### src/rtl/comp_strg_arb_if.sv
// Bus bundles around the comp_strg arbiter: requester-side command/response
// channel and the single comp_strg access port.

interface comp_strg_arb_req_if #(
  parameter int NREQ       = 4,
  parameter int DATA_WIDTH = 32,
  parameter int ADDR_WIDTH = 10
);
  localparam int IDW = $clog2(NREQ);

  logic [NREQ-1:0]            req_valid;
  logic [NREQ-1:0]            req_ready;
  logic [2*NREQ-1:0]          req_cmd;
  logic [ADDR_WIDTH*NREQ-1:0] req_addA;
  logic [ADDR_WIDTH*NREQ-1:0] req_addB;
  logic [ADDR_WIDTH*NREQ-1:0] req_addC;
  logic [DATA_WIDTH*NREQ-1:0] req_wdata;
  logic                       rsp_valid;
  logic [IDW-1:0]             rsp_id;
  logic [DATA_WIDTH-1:0]      rsp_data;
  logic                       rsp_err;
  logic                       busy;

  modport master (
    output req_valid, req_cmd, req_addA, req_addB, req_addC, req_wdata,
    input  req_ready, rsp_valid, rsp_id, rsp_data, rsp_err, busy
  );

  modport slave (
    input  req_valid, req_cmd, req_addA, req_addB, req_addC, req_wdata,
    output req_ready, rsp_valid, rsp_id, rsp_data, rsp_err, busy
  );
endinterface

interface comp_strg_arb_cs_if #(
  parameter int DATA_WIDTH = 32,
  parameter int ADDR_WIDTH = 10
);
  logic                  cs_en;
  logic [1:0]            cs_cmd;
  logic [ADDR_WIDTH-1:0] cs_addA;
  logic [ADDR_WIDTH-1:0] cs_addB;
  logic [ADDR_WIDTH-1:0] cs_addC;
  logic [DATA_WIDTH-1:0] cs_dq_out;
  logic                  cs_dq_oe;
  logic [DATA_WIDTH-1:0] cs_dq_in;
  logic                  cs_valid_out;

  modport master (
    output cs_en, cs_cmd, cs_addA, cs_addB, cs_addC, cs_dq_out, cs_dq_oe,
    input  cs_dq_in, cs_valid_out
  );

  modport slave (
    input  cs_en, cs_cmd, cs_addA, cs_addB, cs_addC, cs_dq_out, cs_dq_oe,
    output cs_dq_in, cs_valid_out
  );
endinterface

### src/rtl/comp_strg_arb.sv
// Round-robin arbiter/sequencer sharing one comp_strg port between NREQ
// requesters; one command outstanding, one tagged response per command.
//
// state | meaning
// IDLE  | arbitrate, accept one command, latch payload
// ISSUE | drive cs_en (and DQ for writes) for one cycle
// WAIT  | read: wait for cs_valid_out or timeout; others: fixed latency
// RESP  | one-cycle response strobe

module comp_strg_arb #(
  parameter int NREQ       = 4,
  parameter int DATA_WIDTH = 32,
  parameter int ADDR_WIDTH = 10,
  parameter int OP_LAT     = 1,
  parameter int TIMEOUT    = 15
) (
  input  logic                  clk,
  input  logic                  rst,
  comp_strg_arb_req_if.slave    req,
  comp_strg_arb_cs_if.master    cs
);

  localparam int IDW = $clog2(NREQ);
  localparam logic [1:0] CMD_RD = 2'b00;
  localparam logic [1:0] CMD_WR = 2'b01;
  localparam logic [7:0] RD_LAST = 8'(TIMEOUT - 1);
  localparam logic [7:0] OP_LAST = 8'(OP_LAT - 1);

  typedef enum logic [1:0] {IDLE, ISSUE, WAIT, RESP} state_t;

  state_t                 state;
  logic [IDW-1:0]         last_grant;
  logic [IDW-1:0]         cur_id;
  logic [7:0]             wait_cnt;

  logic                   grant_any;
  logic [IDW-1:0]         grant_id;
  logic [NREQ-1:0]        grant_oh;
  logic [1:0]             sel_cmd;
  logic [ADDR_WIDTH-1:0]  sel_addA;
  logic [ADDR_WIDTH-1:0]  sel_addB;
  logic [ADDR_WIDTH-1:0]  sel_addC;
  logic [DATA_WIDTH-1:0]  sel_wdata;

  // Search starts just past the previous winner so every requester gets a turn.
  always_comb begin
    int idx;
    grant_any = 1'b0;
    grant_id  = '0;
    idx       = 0;
    for (int i = 1; i <= NREQ; i++) begin
      idx = int'(last_grant) + i;
      if (idx >= NREQ) idx = idx - NREQ;
      if (!grant_any && req.req_valid[idx]) begin
        grant_any = 1'b1;
        grant_id  = IDW'(idx);
      end
    end
  end

  assign grant_oh  = grant_any ? (NREQ'(1) << grant_id) : '0;
  assign sel_cmd   = req.req_cmd[grant_id*2 +: 2];
  assign sel_addA  = req.req_addA[grant_id*ADDR_WIDTH +: ADDR_WIDTH];
  assign sel_addB  = req.req_addB[grant_id*ADDR_WIDTH +: ADDR_WIDTH];
  assign sel_addC  = req.req_addC[grant_id*ADDR_WIDTH +: ADDR_WIDTH];
  assign sel_wdata = req.req_wdata[grant_id*DATA_WIDTH +: DATA_WIDTH];

  // The accept pulse is only meaningful while IDLE and out of reset.
  assign req.req_ready = (state == IDLE && rst) ? grant_oh : '0;
  assign req.busy      = (state != IDLE);

  always_ff @(posedge clk or negedge rst) begin
    if (!rst) begin
      state         <= IDLE;
      last_grant    <= IDW'(NREQ - 1);
      cur_id        <= '0;
      wait_cnt      <= '0;
      req.rsp_valid <= 1'b0;
      req.rsp_id    <= '0;
      req.rsp_data  <= '0;
      req.rsp_err   <= 1'b0;
      cs.cs_en      <= 1'b0;
      cs.cs_cmd     <= '0;
      cs.cs_addA    <= '0;
      cs.cs_addB    <= '0;
      cs.cs_addC    <= '0;
      cs.cs_dq_out  <= '0;
      cs.cs_dq_oe   <= 1'b0;
    end else begin
      case (state)
        IDLE: begin
          if (grant_any) begin
            cur_id       <= grant_id;
            last_grant   <= grant_id;
            cs.cs_cmd    <= sel_cmd;
            cs.cs_addA   <= sel_addA;
            cs.cs_addB   <= sel_addB;
            cs.cs_addC   <= sel_addC;
            cs.cs_en     <= 1'b1;
            cs.cs_dq_oe  <= (sel_cmd == CMD_WR);
            cs.cs_dq_out <= (sel_cmd == CMD_WR) ? sel_wdata : '0;
            state        <= ISSUE;
          end
        end

        ISSUE: begin
          cs.cs_en     <= 1'b0;
          cs.cs_dq_oe  <= 1'b0;
          cs.cs_dq_out <= '0;
          wait_cnt     <= '0;
          state        <= WAIT;
        end

        WAIT: begin
          if (cs.cs_cmd == CMD_RD) begin
            // A valid_out on the last allowed cycle still wins over the timeout.
            if (cs.cs_valid_out) begin
              req.rsp_valid <= 1'b1;
              req.rsp_id    <= cur_id;
              req.rsp_data  <= cs.cs_dq_in;
              req.rsp_err   <= 1'b0;
              state         <= RESP;
            end else if (wait_cnt == RD_LAST) begin
              req.rsp_valid <= 1'b1;
              req.rsp_id    <= cur_id;
              req.rsp_data  <= '0;
              req.rsp_err   <= 1'b1;
              state         <= RESP;
            end else begin
              wait_cnt <= wait_cnt + 8'd1;
            end
          end else begin
            if (wait_cnt == OP_LAST) begin
              req.rsp_valid <= 1'b1;
              req.rsp_id    <= cur_id;
              req.rsp_data  <= '0;
              req.rsp_err   <= 1'b0;
              state         <= RESP;
            end else begin
              wait_cnt <= wait_cnt + 8'd1;
            end
          end
        end

        RESP: begin
          req.rsp_valid <= 1'b0;
          req.rsp_data  <= '0;
          req.rsp_err   <= 1'b0;
          state         <= IDLE;
        end

        default: state <= IDLE;
      endcase
    end
  end

endmodule
### src/flat_wrapper.sv
// flat-port wrapper written by rule: the top's interface ports become plain ports
module comp_strg_arb_flat 
#(
  parameter int NREQ       = 4,
  parameter int DATA_WIDTH = 32,
  parameter int ADDR_WIDTH = 10,
  parameter int OP_LAT     = 1,
  parameter int TIMEOUT    = 15
)
  (clk, rst, req_req_valid, req_req_cmd, req_req_addA, req_req_addB, req_req_addC, req_req_wdata, req_req_ready, req_rsp_valid, req_rsp_id, req_rsp_data, req_rsp_err, req_busy, cs_cs_en, cs_cs_cmd, cs_cs_addA, cs_cs_addB, cs_cs_addC, cs_cs_dq_out, cs_cs_dq_oe, cs_cs_dq_in, cs_cs_valid_out);
  comp_strg_arb_req_if #(.NREQ(NREQ), .DATA_WIDTH(DATA_WIDTH), .ADDR_WIDTH(ADDR_WIDTH)) req_i ();
  comp_strg_arb_cs_if #(.DATA_WIDTH(DATA_WIDTH), .ADDR_WIDTH(ADDR_WIDTH)) cs_i ();
  input  logic clk;
  input  logic rst;
  input wire logic [$bits(req_i.req_valid)-1:0] req_req_valid;
  input wire logic [$bits(req_i.req_cmd)-1:0] req_req_cmd;
  input wire logic [$bits(req_i.req_addA)-1:0] req_req_addA;
  input wire logic [$bits(req_i.req_addB)-1:0] req_req_addB;
  input wire logic [$bits(req_i.req_addC)-1:0] req_req_addC;
  input wire logic [$bits(req_i.req_wdata)-1:0] req_req_wdata;
  output wire logic [$bits(req_i.req_ready)-1:0] req_req_ready;
  output wire logic [$bits(req_i.rsp_valid)-1:0] req_rsp_valid;
  output wire logic [$bits(req_i.rsp_id)-1:0] req_rsp_id;
  output wire logic [$bits(req_i.rsp_data)-1:0] req_rsp_data;
  output wire logic [$bits(req_i.rsp_err)-1:0] req_rsp_err;
  output wire logic [$bits(req_i.busy)-1:0] req_busy;
  output wire logic [$bits(cs_i.cs_en)-1:0] cs_cs_en;
  output wire logic [$bits(cs_i.cs_cmd)-1:0] cs_cs_cmd;
  output wire logic [$bits(cs_i.cs_addA)-1:0] cs_cs_addA;
  output wire logic [$bits(cs_i.cs_addB)-1:0] cs_cs_addB;
  output wire logic [$bits(cs_i.cs_addC)-1:0] cs_cs_addC;
  output wire logic [$bits(cs_i.cs_dq_out)-1:0] cs_cs_dq_out;
  output wire logic [$bits(cs_i.cs_dq_oe)-1:0] cs_cs_dq_oe;
  input wire logic [$bits(cs_i.cs_dq_in)-1:0] cs_cs_dq_in;
  input wire logic [$bits(cs_i.cs_valid_out)-1:0] cs_cs_valid_out;
  assign req_i.req_valid = req_req_valid;
  assign req_i.req_cmd = req_req_cmd;
  assign req_i.req_addA = req_req_addA;
  assign req_i.req_addB = req_req_addB;
  assign req_i.req_addC = req_req_addC;
  assign req_i.req_wdata = req_req_wdata;
  assign req_req_ready = req_i.req_ready;
  assign req_rsp_valid = req_i.rsp_valid;
  assign req_rsp_id = req_i.rsp_id;
  assign req_rsp_data = req_i.rsp_data;
  assign req_rsp_err = req_i.rsp_err;
  assign req_busy = req_i.busy;
  assign cs_cs_en = cs_i.cs_en;
  assign cs_cs_cmd = cs_i.cs_cmd;
  assign cs_cs_addA = cs_i.cs_addA;
  assign cs_cs_addB = cs_i.cs_addB;
  assign cs_cs_addC = cs_i.cs_addC;
  assign cs_cs_dq_out = cs_i.cs_dq_out;
  assign cs_cs_dq_oe = cs_i.cs_dq_oe;
  assign cs_i.cs_dq_in = cs_cs_dq_in;
  assign cs_i.cs_valid_out = cs_cs_valid_out;
  comp_strg_arb #(.NREQ(NREQ), .DATA_WIDTH(DATA_WIDTH), .ADDR_WIDTH(ADDR_WIDTH), .OP_LAT(OP_LAT), .TIMEOUT(TIMEOUT)) u_core (.clk(clk), .rst(rst), .req(req_i), .cs(cs_i));
endmodule
### config.mk
export PLATFORM = ihp-sg13g2
export DESIGN_NAME = comp_strg_arb_flat
export DESIGN_NICKNAME = d
export VERILOG_FILES = /design/src/rtl/comp_strg_arb_if.sv /design/src/rtl/comp_strg_arb.sv /design/src/flat_wrapper.sv
export SDC_FILE = /design/constraint.sdc
export NUM_CORES = 1
export LEC_CHECK = 0
export BUFFER_PORTS_ARGS = -buffer_cell sg13g2_buf_2
export CAP_MARGIN = 20
export CORE_UTILIZATION = 50
export CTS_BUF_LIST = sg13g2_buf_16
export DETAILED_ROUTE_END_ITERATION = 6
export PLACE_DENSITY = 0.87
export SLEW_MARGIN = 20
export SYNTH_ARGS = -nofsm -noshare
export SYNTH_HDL_FRONTEND = slang
export SYNTH_SLANG_ARGS = --single-unit
### constraint.sdc
create_clock -name clk -period 4.3 [get_ports clk]
set_input_delay 0.645 -clock clk [delete_from_list [all_inputs] [get_ports clk]]
set_output_delay 0.645 -clock clk [all_outputs]
set_load 0.01 [all_outputs]
== After elaboration in Yosys (flattened, before gate mapping) ==
Index checks and enable logic that the tools add are counted.
Operators by class
  add/subtract/negate cells: 9
  multiply operators: 1
  div/mod/pow operators: 0
  order comparisons: 8
  eq/ne operators: 12
  shifts and indexed selects: 6
  multiplexer cells: 62
  bitwise gates (word level): 0
  reductions and logical operators: 21
Operator list (count)
  32-bit two-way mux: 10
  32-bit by 4-bit greater-or-equal comparator with 1-bit output, second input constant: 4
  32-bit by 4-bit < comparator with 1-bit output, second input constant: 4
  32-bit case mux with 2 select lines: 2
  128-bit by 8-bit variable part select with 32-bit output: 1
  32-bit by 4-bit subtractor with 32-bit output, second input constant: 4
  40-bit by 7-bit variable part select with 10-bit output: 3
  8-bit two-way mux: 4
  2-bit two-way mux: 13
  1-bit two-way mux: 21
  8-bit case mux with 2 select lines: 1
  2-bit nonzero test: 5
  3-bit inequality test, second input constant: 3
  3-bit AND reduction: 3
  8-bit by 1-bit adder with 8-bit output, second input constant: 1
  1-bit binary-select mux with 2-bit select: 4
  8-bit by 4-bit equality test with 1-bit output, second input constant: 1
  8-bit logical NOT: 1
  4-bit two-way mux: 2
  1-bit case mux with 2 select lines: 4
  2-bit case mux with 4 select lines: 1
  8-bit by 4-bit variable part select with 2-bit output: 1
  2-bit by 2-bit adder with 3-bit output, second input constant: 2
  2-bit by 3-bit multiplier with 5-bit output, second input constant: 1
  14 further kinds: 23
Word-level totals
  flip-flop bits (word level): 116
  bits in latches: 0
  memory bits (writable): 0
  bits in read-only memories: 0
  input bits: 295
  output and inout port bits: 107
  word-level logic and storage cells: 134
  memories kept: 0

== Logic depth before layout (Yosys ltp) ==
Gate-level depths: netlist (run 1).
  depth in word-level cells: 21
  gate-level depth with buffers: 11
  depth with buffers taken out: 6

== Worst setup path after synthesis (run 1) ==
Ideal clock, no wire load.
  path type: input-to-output
  start point: input req_req_valid[3]
  end point: output req_req_ready[0]
  data arrival time: 1.539 ns
  data required time: 3.655 ns
  path slack: 2.116 ns
  cell stages on the path: 8
  path buffers: 4
  cell sequence: buf_8 mux2_1 a22oi_1 o21ai_1 buf_4 buf_8 buf_1 nor4_1
Between the ends
  longest elaborated chain between the ends: 16
  elaborated cells on any way between the ends: 29
  classes of those cells: shift (1); mux (22); reduce/logical (6)
RTL lines
  start, declared: RTL line flat_wrapper.sv:15  | input wire logic [$bits(req_i.req_valid)-1:0] req_req_valid;
  1-bit binary-select mux with 2-bit select: RTL line comp_strg_arb.sv:54  | if (!grant_any && req.req_valid[idx]) begin
  1-bit two-way mux (not written as such) (2 in series): RTL line comp_strg_arb.sv:54
  1-bit two-way mux: RTL line comp_strg_arb.sv:54
  1-bit logical NOT: RTL line comp_strg_arb.sv:54
  1-bit logical AND: RTL line comp_strg_arb.sv:54
  1-bit two-way mux: RTL line comp_strg_arb.sv:54
  1-bit logical NOT: RTL line comp_strg_arb.sv:54
  1-bit logical AND: RTL line comp_strg_arb.sv:54
  1-bit two-way mux: RTL line comp_strg_arb.sv:54
  1-bit logical NOT: RTL line comp_strg_arb.sv:54
  1-bit logical AND: RTL line comp_strg_arb.sv:54
  2-bit two-way mux: RTL line comp_strg_arb.sv:54
  1-bit by 2-bit << shifter with 4-bit output: RTL line comp_strg_arb.sv:61  | assign grant_oh = grant_any ? (NREQ'(1) << grant_id) : '0;
  4-bit two-way mux *: RTL line comp_strg_arb.sv:61
  4-bit two-way mux *: RTL line comp_strg_arb.sv:69  | assign req.req_ready = (state == IDLE && rst) ? grant_oh : '0;
  end, declared: RTL line flat_wrapper.sv:21  | output wire logic [$bits(req_i.req_ready)-1:0] req_req_ready;
Every way passes the cells marked *; elsewhere a longest branch is shown, timed or not. The select of a mux whose other input is x is not followed.

== Final worst setup path (run 1) ==
  start point: input req_req_valid[3]
  end point: register u_core.cs.cs_dq_out[28] (netlist name)
Between the ends
  longest elaborated chain between the ends: 18
  elaborated cells on any way between the ends: 34
  classes of those cells: eq/ne (2); shift (2); mux (23); reduce/logical (7)
RTL lines
  parallel branches: the longest is 18 deep, another holds 1-bit binary-select mux with 2-bit select
Several ways; the timed one is not identified. The select of a mux whose other input is x is not followed.
A chain may end at the register's enable or synchronous reset.

==> impl_metrics.env, run 1 <==
export IMPL_place_congestion=0.6774
export IMPL_tightest_slew_ps=445.6
export IMPL_drt_first_iter_violations=506
export IMPL_initial_core_util_pct=51.36
export IMPL_cts_sinks=116
export IMPL_cts_resized=0
export IMPL_antenna_found_initial=0
export IMPL_cts_buffers=49
export IMPL_path_clk_slew_ps=20
export IMPL_cellPowerDensity_nw_per_um2=358.8
export IMPL_holdBufCountCts=0
export IMPL_synth_top_area_share_pct=47.49
export IMPL_fillCellCount=888
export IMPL_outcome="complete, but fails checks"
export IMPL_min_period_over_period_pct=55.72
export IMPL_wl_metal2_um=19710
export IMPL_fin_setup_tns_ps=0
export IMPL_die_x_um=189.7
export IMPL_diodes=0
export IMPL_tritoncts="built"
export IMPL_dr_wl_metal4_um=1717
export IMPL_dpl_cell_area_um2=15450
export IMPL_nWellTaps=0
export IMPL_port_buffer_count=401
export IMPL_coreArea_um2=23300
export IMPL_syn_area_per_cell_um2=21.03
export IMPL_hold_viol=0
export IMPL_num_rows=40
export IMPL_placedCellCount=988
export IMPL_final_util_pct=76.12
export IMPL_syn_nets=864
export IMPL_wl_per_cell_um=34.70
export IMPL_io_pins=402
export IMPL_synthDistinctLibCells=27
export IMPL_nNetsFinal=1334
export IMPL_hold_class="register to register"
export IMPL_yosysWarnings=1
export IMPL_rsz0062_at_grt="no"
export IMPL_fin_cells=1049
export IMPL_grt_max_degree=17
export IMPL_fmax_mhz=417.3
export IMPL_drt_total_wl_um=36400
export IMPL_drtAntennaViolNets=0
export IMPL_dp_hpwl_um=29610
export IMPL_crit_type="input pin to register"
export IMPL_cp_num_buf_inv=4
export IMPL_drc=0
export IMPL_p_leak_nw=531.8
export IMPL_critPathMaxStageDelay_ps=400
export IMPL_setup_viol=0
export IMPL_post_route_min_period_ps=2396
export IMPL_vias=6322
export IMPL_first_global_vias=6665
export IMPL_grt_first_pass_wirelength_um=52690
export IMPL_netlist_instances=569
export IMPL_final_cell_area_um2=17730
export IMPL_route_metal3_wl_um=14960
export IMPL_die_y_um=189.7
export IMPL_crit_chain="buf_2, nand2_1, a22oi_1, and2_1, buf_1, buf_1, buf_1, mux4_1, a21o_1"
export IMPL_cp_required_ps=4470
export IMPL_die_area_um2=35990
export IMPL_violations="max-fanout violations"
export IMPL_final_max_slew_viol_count=0
export IMPL_cts_buffer_depth=3
export IMPL_netlist_area_um2=11970
export IMPL_crit_fanout=8
export IMPL_cts_root_buf="buf_16"
export IMPL_cp_end_kind="register"
export IMPL_cpLargestDelayFamily="buffers and inverters"
export IMPL_skew_ps=13.29
export IMPL_yosysMostFrequentCell="dfrbpq_1"
export IMPL_crit_top_cell="buf_1"
export IMPL_synthTopCellsByCount="dfrbpq_1, mux4_1, inv_1"
export IMPL_synth_seq_cells=116
export IMPL_worstSkewPairLatency_ps=290
export IMPL_synthTopCellsByArea="dfrbpq_1, mux4_1, mux2_1"
export IMPL_ys_seq_area_share_pct=47.49
export IMPL_ir_drop_uv=2088
export IMPL_maxSlewHeadroom_pct=82.23
export IMPL_crit_arrival_ps=2560
export IMPL_layout_drive_gt1_share_pct=43.28
export IMPL_syn_to_final_growth_pct=48.20
export IMPL_drv_fanout=1
export IMPL_worstSetupStartpointType="input pin"
export IMPL_ys_flop_type="dfrbpq_1"
export IMPL_cpMaxStageDelayCell="buf_1"
export IMPL_vias_per_cell=6.027
export IMPL_htree_levels=5
export IMPL_grtUsageTotal_pct=13.17
export IMPL_drv_cap=0
export IMPL_post_cts_setup_buffers=0
export IMPL_overflow=0
export IMPL_synth_top_cell_by_area="dfrbpq_1"
export IMPL_drt_pass1_iter_count=4
-- cell families (layout without fill, tap and decap cells) --
logic type             count (synthesis)  count (layout)  share of synthesized area [%]
AO/OA/AOI/OAI                        114             114                          10.37
buffers and inverters                 98             578                          7.657
AND/OR/NAND/NOR                      146             146                          11.07
multiplexers                          95              95                          23.41
flip-flops                           116             116                          47.49
-- report_power, final --
group / internal, mW / switching (mW) / total [mW]
Combinational: 1.04 / 0.915 / 1.96
Clock: 1.65 / 0.529 / 2.18
Sequential: 2.07 / 0.156 / 2.22
-- registers in the layout, indices dropped and copies added (netlist names), 8 cells and up --
name and cells:
u_core.cs.cs_addA 10, u_core.cs.cs_addB 10, u_core.cs.cs_addC 10, u_core.cs.cs_dq_out 32, u_core.req.rsp_data 32, u_core.wait_cnt 8
-- area by class of cell --
| type | count | area [µm²] | share of cell area, % |
|---|---|---|---|
| Inverter | 46 | 250.4 | 1.412 |
| Timing Repair Buffer | 471 | 4146 | 23.38 |
| Clock inverter | 12 | 65.32 | 0.3683 |
| Sequential cell | 116 | 5683 | 32.04 |
| Clock buffer | 49 | 2223 | 12.53 |
| Multi-Input combinational cell | 355 | 5367 | 30.26 |
-- through the flow --
| stage | hold slack [ps] | setup slack (ps) | total power, mW |
|---|---|---|---|
| floorplan | 281.1 | 2116 | 3.540 |
| global placement | 280.1 | 1686 | 4.100 |
| detailed placement | 272.8 | 1625 | 4.165 |
| CTS | 280.8 | 1900 | 6.373 |
| global route | 301.8 | 1847 | 6.599 |
| finish | 288.6 | 1904 | 6.363 |
-- per-layer routing --
layer,vias to the layer above,share of wire [%],GRT usage (%)
Metal5,-,0.033,0
Metal3,233,41,19.27
Metal1,3152,-,-
Metal2,2935,54,34.79
Metal4,2,4.7,0.4212
-- tightest hold or removal path: stages, from the launching register on --
cell and delay (ps):
dfrbpq_1 180, a21oi_1 50, a21oi_1 30
-- path summary, 6_finish.rpt --
path / from / to / slack [ps] / cells past startpoint
min in group asynchronous: rst / u_core.cs.cs_addC[2]$_DFFE_PN0P_ / 600 / 1
max: req_req_valid[3] / u_core.cs.cs_dq_out[28]$_DFFE_PN0P_ / 1900 / 9
max in group asynchronous: rst / u_core.req.rsp_data[19]$_DFFE_PN0P_ / 2490 / 6
min: u_core.req.rsp_valid$_DFFE_PN0P_ / u_core.req.rsp_valid$_DFFE_PN0P_ / 290 / 2
min reg2reg: u_core.req.rsp_valid$_DFFE_PN0P_ / u_core.req.rsp_valid$_DFFE_PN0P_ / 290 / 2
max reg2reg: u_core.last_grant[1]$_DFFE_PN1P_ / u_core.cs.cs_dq_out[28]$_DFFE_PN0P_ / 2020 / 9
-- cells in the final DEF, fill, tap and decap left out, drive strengths merged, types with 17 or more instances in the layout --
master	Yosys	routed
buf	52	520
dfrbpq	116	116
inv	46	58
mux4	54	54
o21ai	45	45
mux2	41	41
nor2b	39	39
nand3	37	37
a21o	36	36
nor2	20	20
a21oi	17	17
No activity file was read; power rests on OpenSTA's default activity.
==> inputs of run 2 (changes only) <==
--- a/config.mk
+++ b/config.mk
@@ -7,10 +7,10 @@
 export LEC_CHECK = 0
 export BUFFER_PORTS_ARGS = -buffer_cell sg13g2_buf_2
 export CAP_MARGIN = 20
-export CORE_UTILIZATION = 50
+export CORE_UTILIZATION = 43
 export CTS_BUF_LIST = sg13g2_buf_16
 export DETAILED_ROUTE_END_ITERATION = 6
-export PLACE_DENSITY = 0.87
+export PLACE_DENSITY = 0.79
 export SLEW_MARGIN = 20
 export SYNTH_ARGS = -nofsm -noshare
 export SYNTH_HDL_FRONTEND = slang
==> constraint.sdc (replaced) <==
create_clock -name clk -period 2.2 [get_ports clk]
set_input_delay 0.33 -clock clk [delete_from_list [all_inputs] [get_ports clk]]
set_output_delay 0.33 -clock clk [all_outputs]
set_load 0.01 [all_outputs]
==> impl_metrics.env, run 2 (synthesis results as in run 1) <==
export IMPL_outcome="complete, but fails checks"
export IMPL_violations="max-fanout violations"
export IMPL_vias_per_cell=5.843
export IMPL_crit_fanout=8
export IMPL_nWellTaps=0
export IMPL_hold_slack_ps=210.7
export IMPL_first_global_vias=6528
export IMPL_tritoncts="built"
export IMPL_cts_resized=0
export IMPL_port_buffer_count=401
export IMPL_crit_top_cell="buf_2"
export IMPL_hold_viol=0
export IMPL_drtAntennaViolNets=0
export IMPL_dp_hpwl_um=27810
export IMPL_final_util_pct=66.01
export IMPL_die_area_um2=40730
export IMPL_min_period_over_period_pct=85.46
export IMPL_cp_required_ps=2360
export IMPL_cts_buffers=49
export IMPL_nNetsFinal=1343
export IMPL_reg2reg_depth=9
export IMPL_maxSlewHeadroom_pct=82.16
export IMPL_cp_end_kind="register"
export IMPL_fin_setup_tns_ps=0
export IMPL_cts_root_buf="buf_16"
export IMPL_syn_to_final_growth_pct=48.92
export IMPL_layout_drive_gt1_share_pct=43.67
export IMPL_crit_arrival_ps=2040
export IMPL_cts_sinks=116
export IMPL_cpMaxStageDelayCell="mux4_1"
export IMPL_skew_ps=6.048
export IMPL_p_leak_nw=752.7
export IMPL_hold_class="input pin to register"
export IMPL_crit_chain="buf_1, nor2b_1, a22oi_1, and2_1, buf_4, buf_2, buf_2, mux4_1, mux2_1"
export IMPL_diodes=0
export IMPL_final_cell_area_um2=17820
export IMPL_die_y_um=201.8
export IMPL_fmax_mhz=531.9
export IMPL_coreArea_um2=26990
export IMPL_wl_per_cell_um=33.01
export IMPL_cellPowerDensity_nw_per_um2=698.5
export IMPL_grt_first_pass_wirelength_um=50980
export IMPL_setup_viol=0
export IMPL_ir_drop_uv=8189
export IMPL_worstSkewPairLatency_ps=280
export IMPL_holdBufCountCts=0
export IMPL_wl_metal2_um=19280
export IMPL_route_metal3_wl_um=15000
export IMPL_placedCellCount=997
export IMPL_final_common_cell="buf_2"
export IMPL_vias=6182
export IMPL_drt_first_iter_violations=378
export IMPL_drt_pass1_iter_count=4
export IMPL_post_route_min_period_ps=1880
export IMPL_top_regs="u_core.cs.cs_dq_out x32, u_core.req.rsp_data x32"
export IMPL_fillCellCount=1202
export IMPL_initial_core_util_pct=44.33
export IMPL_post_cts_setup_buffers=0
export IMPL_final_max_slew_viol_count=0
export IMPL_dr_wl_metal4_um=651
export IMPL_drc=0
export IMPL_final_cell_mix="buf_2, dfrbpq_1, buf_1"
export IMPL_num_rows=43
export IMPL_dpl_cell_area_um2=15530
export IMPL_fin_cells=1058
export IMPL_cts_buffer_depth=3
export IMPL_holdPathStages=3
export IMPL_htree_levels=5
export IMPL_grtUsageTotal_pct=11.19
export IMPL_crit_type="register to register"
export IMPL_path_clk_slew_ps=20
export IMPL_antenna_found_initial=0
export IMPL_overflow=0
export IMPL_rsz0062_at_grt="no"
export IMPL_worstSetupStartpointType="register"
export IMPL_io_pins=402
export IMPL_drv_fanout=1
export IMPL_drv_cap=0
export IMPL_tightest_slew_ps=447.4
export IMPL_critPathMaxStageDelay_ps=250
export IMPL_grt_max_degree=17
export IMPL_place_congestion=0.6367
export IMPL_die_x_um=201.8
export IMPL_drt_total_wl_um=34930
==> run 2: path summary, 6_finish.rpt <==
check | start | to | slack, ps
min reg2reg | u_core.req.rsp_data[16]$_DFFE_PN0P_ | u_core.req.rsp_data[16]$_DFFE_PN0P_ | 290
max reg2reg | u_core.last_grant[1]$_DFFE_PN1P_ | u_core.cs.cs_addC[9]$_DFFE_PN0P_ | 320
min | cs_cs_dq_in[17] | u_core.req.rsp_data[17]$_DFFE_PN0P_ | 210
max | u_core.last_grant[1]$_DFFE_PN1P_ | u_core.cs.cs_addC[9]$_DFFE_PN0P_ | 320
max in group asynchronous | rst | u_core.cs.cs_dq_out[13]$_DFFE_PN0P_ | 1130
min in group asynchronous | rst | u_core.req.rsp_data[28]$_DFFE_PN0P_ | 410
==> run 2: layout make-up <==
class                           instances  area (µm²)  share of cell area [%]
Sequential cell                       116        5683                   31.89
Multi-Input combinational cell        355        5367                   30.12
Timing Repair Buffer                  480        4231                   23.75
Clock buffer                           49        2223                   12.47
Inverter                               46       250.4                   1.405
Clock inverter                         12       65.32                  0.3666
==> run 2: report_power, final <==
group	total [mW]	switching [mW]	internal, mW
registers	4.34	0.300	4.04
logic	3.81	1.75	2.06
clock network	4.29	1.06	3.24
total	12.4	3.11	9.33
==> run 2: stage by stage <==
step / total power [mW] / setup WS (ps)
after floorplan: 6.919 / 646.3
after global placement: 8.073 / 328.1
after detailed placement: 8.135 / 281.6
after CTS: 12.49 / 336.1
after global routing: 12.93 / 194.4
final: 12.45 / 319.8
==> run 2: worst max-delay path, delay by kind of cell, from the launching register on <==
family	cells	cell delay (ps)
simple gates	2	270
buf+inv	4	700
compound gates	1	180
flops	1	230
mux	2	370
==> run 2: routing by layer <==
metal | up-vias | GRT usage [%] | share of wire, %
Metal1 | 3180 | - | -
Metal2 | 2871 | 28.94 | 55
Metal3 | 131 | 17.13 | 43
Metal4 | 0 | 0 | 1.9
Metal5 | - | 0 | 0
